`src/rtl/stream_arbiter_2to1_if.sv`:
```
// One valid/ready stream with a packet delimiter. The arbiter uses it twice as a
// consumer (slave) and once as a producer (master).
interface stream_arbiter_2to1_if #(parameter int WIDTH = 8);
  logic [WIDTH-1:0] data;
  logic             valid;
  logic             last;
  logic             ready;

  modport master (output data, valid, last, input ready);
  modport slave  (input data, valid, last, output ready);
endinterface

```
`src/rtl/stream_arbiter_2to1.sv`:
```
// Packet-aware round-robin 2:1 stream arbiter. The grant is locked until the
// packet's last beat. Output goes through a single valid/ready register stage.
module stream_arbiter_2to1 #(
  parameter int WIDTH = 8
) (
  input  logic                    clk,
  input  logic                    rst_n,
  stream_arbiter_2to1_if.slave    a,
  stream_arbiter_2to1_if.slave    b,
  stream_arbiter_2to1_if.master   y,
  output logic                    sel,
  output logic                    busy
);

  typedef enum logic [1:0] {IDLE, GRANT_A, GRANT_B} state_t;

  state_t           state, state_nxt;
  logic             prio, prio_nxt;
  logic             sel_q, sel_nxt;
  logic [WIDTH-1:0] y_data_q;
  logic             y_valid_q, y_last_q;
  logic             slot_free;
  logic             load;
  logic [WIDTH-1:0] load_data;
  logic             load_last;

  // Ready depends only on state and the output register, never on x_valid.
  assign slot_free = ~y_valid_q | y.ready;

  always_comb begin
    state_nxt = state;
    prio_nxt  = prio;
    sel_nxt   = sel_q;
    a.ready   = 1'b0;
    b.ready   = 1'b0;
    load      = 1'b0;
    load_data = a.data;
    load_last = a.last;
    unique case (state)
      IDLE: begin
        if (a.valid && (!b.valid || !prio)) begin
          state_nxt = GRANT_A;
          sel_nxt   = 1'b0;
        end else if (b.valid) begin
          state_nxt = GRANT_B;
          sel_nxt   = 1'b1;
        end
      end
      GRANT_A: begin
        a.ready = slot_free;
        if (a.valid && slot_free) begin
          load = 1'b1;
          if (a.last) begin
            state_nxt = IDLE;
            prio_nxt  = 1'b1;
          end
        end
      end
      GRANT_B: begin
        b.ready   = slot_free;
        load_data = b.data;
        load_last = b.last;
        if (b.valid && slot_free) begin
          load = 1'b1;
          if (b.last) begin
            state_nxt = IDLE;
            prio_nxt  = 1'b0;
          end
        end
      end
      default: state_nxt = IDLE;
    endcase
  end

  always_ff @(posedge clk) begin
    if (!rst_n) begin
      state     <= IDLE;
      prio      <= 1'b0;
      sel_q     <= 1'b0;
      y_valid_q <= 1'b0;
      y_last_q  <= 1'b0;
      y_data_q  <= '0;
    end else begin
      state <= state_nxt;
      prio  <= prio_nxt;
      sel_q <= sel_nxt;
      // A same-cycle load wins over the unload, so the slot never bubbles.
      if (load) begin
        y_data_q  <= load_data;
        y_last_q  <= load_last;
        y_valid_q <= 1'b1;
      end else if (y.ready) begin
        y_valid_q <= 1'b0;
      end
    end
  end

  assign y.data  = y_data_q;
  assign y.valid = y_valid_q;
  assign y.last  = y_last_q;
  assign sel     = sel_q;
  assign busy    = (state != IDLE);

endmodule

```
`src/flat_wrapper.sv`:
```
// flat-port wrapper written by rule: the top's interface ports become plain ports
module stream_arbiter_2to1_flat 
#(
  parameter int WIDTH = 8
)
  (clk, rst_n, sel, busy, a_data, a_valid, a_last, a_ready, b_data, b_valid, b_last, b_ready, y_data, y_valid, y_last, y_ready);
  stream_arbiter_2to1_if #(.WIDTH(WIDTH)) a_i ();
  stream_arbiter_2to1_if #(.WIDTH(WIDTH)) b_i ();
  stream_arbiter_2to1_if #(.WIDTH(WIDTH)) y_i ();
  input  logic clk;
  input  logic rst_n;
  output logic sel;
  output logic busy;
  input wire logic [$bits(a_i.data)-1:0] a_data;
  input wire logic [$bits(a_i.valid)-1:0] a_valid;
  input wire logic [$bits(a_i.last)-1:0] a_last;
  output wire logic [$bits(a_i.ready)-1:0] a_ready;
  input wire logic [$bits(b_i.data)-1:0] b_data;
  input wire logic [$bits(b_i.valid)-1:0] b_valid;
  input wire logic [$bits(b_i.last)-1:0] b_last;
  output wire logic [$bits(b_i.ready)-1:0] b_ready;
  output wire logic [$bits(y_i.data)-1:0] y_data;
  output wire logic [$bits(y_i.valid)-1:0] y_valid;
  output wire logic [$bits(y_i.last)-1:0] y_last;
  input wire logic [$bits(y_i.ready)-1:0] y_ready;
  assign a_i.data = a_data;
  assign a_i.valid = a_valid;
  assign a_i.last = a_last;
  assign a_ready = a_i.ready;
  assign b_i.data = b_data;
  assign b_i.valid = b_valid;
  assign b_i.last = b_last;
  assign b_ready = b_i.ready;
  assign y_data = y_i.data;
  assign y_valid = y_i.valid;
  assign y_last = y_i.last;
  assign y_i.ready = y_ready;
  stream_arbiter_2to1 #(.WIDTH(WIDTH)) u_core (.clk(clk), .rst_n(rst_n), .a(a_i), .b(b_i), .y(y_i), .sel(sel), .busy(busy));
endmodule
```
`config.mk`:
```
export PLATFORM = asap7
export DESIGN_NAME = stream_arbiter_2to1_flat
export DESIGN_NICKNAME = d
export VERILOG_FILES = /design/src/rtl/stream_arbiter_2to1_if.sv /design/src/rtl/stream_arbiter_2to1.sv /design/src/flat_wrapper.sv
export SDC_FILE = /design/constraint.sdc
export NUM_CORES = 1
export LEC_CHECK = 0
export ABC_AREA = 1
export BUFFER_PORTS_ARGS = -buffer_cell BUFx2_ASAP7_75t_R
export CAP_MARGIN = 20
export CORE_ASPECT_RATIO = 1.5
export CORE_MARGIN = 1.5
export CORE_UTILIZATION = 30
export CORNER = TC
export CTS_BUF_LIST = BUFx16f_ASAP7_75t_R
export CTS_CLUSTER_DIAMETER = 8
export CTS_CLUSTER_SIZE = 12
export DETAILED_ROUTE_END_ITERATION = 7
export SLEW_MARGIN = 20
export SYNTH_ARGS = -nofsm -noshare
export SYNTH_HDL_FRONTEND = slang
export SYNTH_SLANG_ARGS = --single-unit
```
`constraint.sdc`:
```
# times in ps, capacitances in fF
create_clock -name clk -period 520 [get_ports clk]
set_clock_uncertainty 10 [all_clocks]
set_input_delay 52 -clock clk [delete_from_list [all_inputs] [get_ports clk]]
set_output_delay 52 -clock clk [all_outputs]
set_load 1 [all_outputs]
```
# Word-level counts from Yosys, hierarchy flattened
# Index checks and enable logic that the tools add are counted.
# classes
n_eq_ne,7
n_mux,23
bitwise,2
reduce_logical,14
# ops
operator,n
2-to-1 mux 1 bit,13
2-to-1 mux 2 bit,6
AND reduction 5 bit,2
2-to-1 mux 8 bit,1
nonzero test 2 bit,4
one-hot mux 2 bit (3 select lines),1
inequality test 2 x 1 -> 1 bit (second input constant),2
inequality test 2 bit (second input constant),2
one-hot mux 1 bit (2 select lines),2
logical AND 1 bit,3
inequality test 3 x 2 -> 1 bit (second input constant),1
== test 2 x 1 -> 1 bit (second input constant),1
== test 2 bit (second input constant),1
logical NOT 1 bit,2
logical NOT 2 bit,1
AND reduction 2 bit,1
logical OR 1 bit,1
NOT 1 bit,1
OR 1 bit,1
# word_totals
reg_bits,14
input_bits,23
out_inout_bits,14
wordCells,52

# Depth between registers and ports, before layout
# Gate-level depths: netlist (run 1).
# logic_depth
word_depth,6
mapped_depth,7
ltp_nobuf,6

# Worst setup path before layout (run 1)
# No wires, ideal clock.
# synth_timing
path_kind,reg-to-reg
startpoint,register u_core.state[0]
endpoint,register u_core.y_data_q[6] (netlist: u_core.y.data[6])
setup_time_ps,17.5
arrival_time_ps,208.3
required_ps,492.5
path_slack_ps,284.3
path_stages_with_launch,8
n_path_buf,1
period_less_slack_ps,235.7
path_cell_list,DFFHQNx1 > INVx4 > NAND2x2 > NOR2x2 > NOR2x2 > BUFx12f > AOI21x1 > OA21x2
# synth_via
elab_chain_cells,2
word_cells_on_any_way,4
cone_classes,2 x eq/ne; 2 x mux
# synth_lines
item,line_no,source
from (decl),stream_arbiter_2to1.sv:17,"state_t state, state_nxt;"
from (signal assigned),stream_arbiter_2to1.sv:84,state <= state_nxt;
== test 2 bit / == test 2 x 1 -> 1 bit (equally long branches),stream_arbiter_2to1.sv:39,unique case (state)
one-hot mux 1 bit (2 select lines) / 2-to-1 mux 8 bit (equally long branches),stream_arbiter_2to1.sv:39,
to (signal assigned),stream_arbiter_2to1.sv:89,y_data_q <= load_data;
to (decl),stream_arbiter_2to1.sv:20,logic [WIDTH-1:0] y_data_q;
# Parallel ways exist; a longest one is shown, timed or not.
# A chain may end at the register's enable or synchronous reset.

# Final worst setup path (run 1)
# layout_timing
startpoint,register u_core.state[1]
endpoint,register u_core.y_last_q (netlist: u_core.y.last)
# layout_via
elab_chain_cells,2
word_cells_on_any_way,4
cone_classes,2 x eq/ne; 2 x mux
# layout_lines
item,line_no,source
== test 2 bit / == test 2 x 1 -> 1 bit (equally long branches),stream_arbiter_2to1.sv:39,
one-hot mux 1 bit (2 select lines) / 2-to-1 mux 1 bit (equally long branches),stream_arbiter_2to1.sv:39,
to (signal assigned),stream_arbiter_2to1.sv:90,y_last_q <= load_last;
to (decl),stream_arbiter_2to1.sv:21,"logic y_valid_q, y_last_q;"
# Parallel ways exist; a longest one is shown, timed or not.

==> results of run 1 <==
[where the power goes]
group / switching [mW] / internal, mW / total (mW)
sequential: 0.00296 / 0.0377 / 0.0407
combinational: 0.0178 / 0.0148 / 0.0326
clock: 0.0144 / 0.0403 / 0.0548
[worst max-delay path by stage]
stage	start	to	cells past startpoint
after floorplan	u_core.state[0]	u_core.y.data[6]	7
after global placement	u_core.state[1]	u_core.y.last	6
after detailed placement	u_core.state[1]	u_core.y.last	6
after CTS	u_core.state[1]	u_core.y.last	6
after global routing	u_core.state[1]	u_core.y.last	6
final	u_core.state[1]	u_core.y.last	6
[Yosys cell counts]
cell,n
AND2x2,7
AND3x1,1
AO21x1,10
AOI21x1,11
AOI22x1,1
BUFx12f,1
BUFx3,1
BUFx6f,1
DFFHQNx1,14
INVx1,19
INVx4,2
NAND2x1,15
NAND2x2,3
NAND3x1,2
NOR2x1,6
NOR2x2,4
OA21x2,6
OAI21x1,5
OAI22x1,1
OR3x1,1
[routing by layer]
layer	up-vias	part of all wire	wire, um	track usage
M7	-	0	0	0
M6	0	0	0	0
M5	0	0.11	32	0.03349
M4	26	0.071	20	0.01120
M3	50	0.49	138	0.07829
M2	469	0.31	88	0.06728
M1	422	-	-	-
[area by class of cell]
type	instances	area [um2]	area share
well taps	58	1.691	0.09378
clock buffers	3	0.9623	0.05335
flip-flops and latches	14	4.082	0.2264
multi-input cells	73	7.611	0.4220
repair buffers	36	2.624	0.1455
inverters	21	1.006	0.05578
clock inverters	1	0.05832	0.003234
[cells in the final DEF, fill, tap and decap left out, drive strengths merged]
cell    count
AND2        7
OAI22       1
NOR2       10
AOI22       1
OA21        6
OAI21       5
BUF        39
NAND2      18
AO21       10
OR3         1
NAND3       2
AOI21      11
AND3        1
INV        22
DFFHQN     14
[cell families after synthesis]
kind of cell,after synthesis
flip-flops,14
AND/OR/NAND/NOR,39
AO/OA/AOI/OAI,34
buffers and inverters,24
[state kept, by name (all words and copies together) (netlist names)]
signal,cells
u_core.sel,1
u_core.y.last,1
u_core.state,2
u_core.y.data,8
u_core.y.valid,1
u_core.prio,1
==> results.ini, run 1 <==
[route]
wl_um = 280
initialDrtViolationCount = 13
wire_per_inst_um = 1.359
postRouteAntennaNets = 0
dr_total_vias = 967
drtPass1Iterations = 2
drc = 0
vias_per_cell = 4.694

[die]
num_rows = 29
dieHeight_um = 11.12
initial_utilization = 0.3121
die_area_um2 = 93.57
io_pins = 37
core_um2 = 42.28
fp.dieW_um = 8.414

[critical_path]
r2r_slack_ps = 236
worstRegToRegCells = 6
r2r_end = u_core.y.last
reg2reg_from = u_core.state[1]
slowest_delay_ps = 79
path_cells = INVx4 > NAND2x2 > NOR2x2 > NOR2x2 > AND2x2 > OA21x2
cp_top_family = simple AND/OR/NAND/NOR gates
required_ps = 534
crit_buf_inv = 1
cpMaxStageDelayCell = DFFHQNx1
crit_top_cell = NOR2x2
start_kind = register
critPathMaxFanout = 18
crit_arrival_ps = 297
critPathKind = register to register
end_kind = register

[finish]
diodes = 0
drive_gt1_frac = 0.4189
finish.utilization = 0.4266
final_area_um2 = 18.04
stdcell_count = 206
layout.nets = 172
n_fill_cell = 248
area_growth_pct = 36.68

[timing]
slew_viol_final = 0
hold_violations = 0
finalSetupTns_ps = 0
timing.hold.ws_ps = 31.24
tightest_slew_ps = 137.3
max_freq_mhz = 3527
maxSlewHeadroom = 0.5710
finalCritPeriodShare = 0.5452
setup_viol = 0
setup_slack_ps = 236.5
fin_crit_ps = 283.5
grt_setup_unrepaired = no

[global_route]
grt_pass1_vias = 1055
grt_pass1_wl_um = 452
track_usage = 0.03902
overflow = 0
grt_max_degree = 19

[clocking]
holdBufCountCts = 0
insertion_delay_ps = 35
cts_max_path_buffers = 2
cts.clk_slew.worst_paths_ps = 9
cts_made_buffers = 3
cts_setup_buffers = 0
cts_tree = done
htree_levels = 1
cts_resized = 0
clock_sinks = 14
ctsRootBufferMaster = BUFx16f

[place]
dp_slack_ps = 230.5
placed_cell_area_um2 = 17.01
port_buffers = 36
placed_cells = 202
gp_congestion = 0.4913
dpl.hpwl_um = 244.1

[synth]
ys_seq_elements = 14
yosysUniqueCellTypes = 20
synth_cells = 111
yosysTopAreaCellShare = 0.3094
yosys.area.top_type = DFFHQNx1
synth_area_leaders = DFFHQNx1, NAND2x1, AOI21x1, AO21x1, INVx1
synth_comb_area_leader = simple AND/OR/NAND/NOR gates
syn_area_per_cell_um2 = 0.1189
ys_warn_count = 1
synthAdderAreaFrac = 0
synth-simple-area-share = 0.3006
synth_nets = 134
ys_seq_area_frac = 0.3094
syn_area_um2 = 13.20
synth_compound_area_frac = 0.2762
synthXorXnorAreaFrac = 0

[power_and_ir_drop]
p_per_area_nw_per_um2 = 7101
leakage_nw = 15.29
irDropWorstVdd_uv = 3599
p_total_mw = 0.1281

[flow_run]
cap_violations = 0

[worst_hold_path]
whs_endpoint = u_core.y.last
min_path_type = primary input to register
min_path_cells = 2
min_from = rst_n

[run_status]
status = finished clean

(Power assumes the default switching activity.)
==> inputs of run 2 (changes only) <==
- clock period: 520 -> 260 ps (I/O delays scaled with it)
==> results.ini, run 2 (synthesis gave the netlist of run 1 again) <==
[timing]
finalSetupTns_ps = 0
setup_viol = 0
tightest_slew_ps = 135.4
fin_crit_ps = 251.4
grt_setup_unrepaired = no
hold_violations = 0
max_freq_mhz = 3978
maxSlewHeadroom = 0.5768
finalCritPeriodShare = 0.9669
slew_viol_final = 0

[power_and_ir_drop]
irDropWorstVdd_uv = 11140
p_total_mw = 0.2601
leakage_nw = 16.28
p_per_area_nw_per_um2 = 14030

[global_route]
grt_pass1_vias = 1088
grt_pass1_wl_um = 463
grt_max_degree = 12
overflow = 0
track_usage = 0.03879

[finish]
seq_area_um2 = 4.097
drive_gt1_frac = 0.4444
mostFrequentLayoutCells = BUFx2, INVx1, NAND2x1, DFFHQNx1, AOI21x1
finish.utilization = 0.4386
stdcell_count = 211
largest_register_ffs = 8
multi_input_area_um2 = 7.611
n_fill_cell = 226
layout_commonest_cell = BUFx2
final_area_um2 = 18.55
area_growth_pct = 40.55
diodes = 0
layout.nets = 177

[route]
postRouteAntennaNets = 0
wl_um = 274
dr_total_vias = 1000
vias_per_cell = 4.739
initialDrtViolationCount = 9
drc = 0
drtPass1Iterations = 2
wire_per_inst_um = 1.299

[clocking]
cts_setup_buffers = 0
insertion_delay_ps = 35
cts_made_buffers = 3
cts_tree = done
htree_levels = 1
ctsRootBufferMaster = BUFx16f
cts_max_path_buffers = 2
clock_sinks = 14
cts.clk_slew.worst_paths_ps = 9

[critical_path]
worstRegToRegCells = 7
reg2reg_from = u_core.state[1]
crit_arrival_ps = 215
end_kind = primary output
r2r_end = u_core.y.data[6]
critPathMaxFanout = 11
critPathKind = register to primary output
start_kind = register
r2r_slack_ps = 22
required_ps = 224

[worst_hold_path]
whs_endpoint = u_core.sel
min_path_type = primary input to register
min_from = rst_n
min_path_cells = 2

[place]
placed_cells = 207
port_buffers = 36
gp_congestion = 0.4719
placed_cell_area_um2 = 17.51
dpl.hpwl_um = 246.9

[die]
dieHeight_um = 11.12
core_um2 = 42.28
die_area_um2 = 93.57
num_rows = 29
fp.dieW_um = 8.414
io_pins = 37
initial_utilization = 0.3121

[run_status]
status = finished clean

[flow_run]
cap_violations = 0

## run 2: where the power goes
group / internal [mW] / switching, mW / leakage (nW)
Clock: 0.0807 / 0.0286 / 1.59
Sequential: 0.0755 / 0.00585 / 3.18
Combinational: 0.0331 / 0.0364 / 11.5
Total: 0.189 / 0.0708 / 16.3
## run 2: routing by layer
layer / vias up / global-route usage / routed length (um)
M3: 53 / 0.07732 / 128
M6: 0 / 0 / 0
M5: 0 / 0.02914 / 33
M2: 490 / 0.07169 / 93
M4: 25 / 0.01075 / 19
M7: - / 0 / 0
M1: 432 / - / -
## run 2: metrics by stage
stage / setup slack [ps] / hold WS, ps
global placement: 19.01 / 42.41
global route: 2.416 / 5.915
finish: 8.596 / 4.258
detailed placement: 15.88 / 43.22
CTS: 7.427 / 4.236
floorplan: 24.26 / 18.57
## run 2: worst max-delay path: stages, from the launching register on
cell,delay (ps)
DFFHQNx2,73
INVx4,17
NAND2x2,16
BUFx3,36
NOR2x1,14
BUFx2,22
## run 2: layout make-up
type / instances / share of cell area
Clock buffer: 3 / 0.05189
Timing Repair Buffer: 41 / 0.1682
Clock inverter: 1 / 0.003145
Multi-Input combinational cell: 73 / 0.4104
Sequential cell: 14 / 0.2209
Tap cell: 58 / 0.09119
Inverter: 21 / 0.05425
## run 2: repair_timing
action	in CTS	in global routing
setup endpoints to repair	1	0
resized for setup	1	0
hold buffers	0	0
## run 2: how the worst max path moves through the flow
stage | start | end | cells after the start
after global routing | u_core.state[1] | b_ready | 5
after detailed placement | u_core.state[1] | u_core.y.data[6] | 7
after global placement | u_core.state[1] | u_core.y.last | 6
final | u_core.state[1] | b_ready | 5
after CTS | u_core.state[1] | b_ready | 5
after floorplan | u_core.state[0] | u_core.y.data[6] | 7
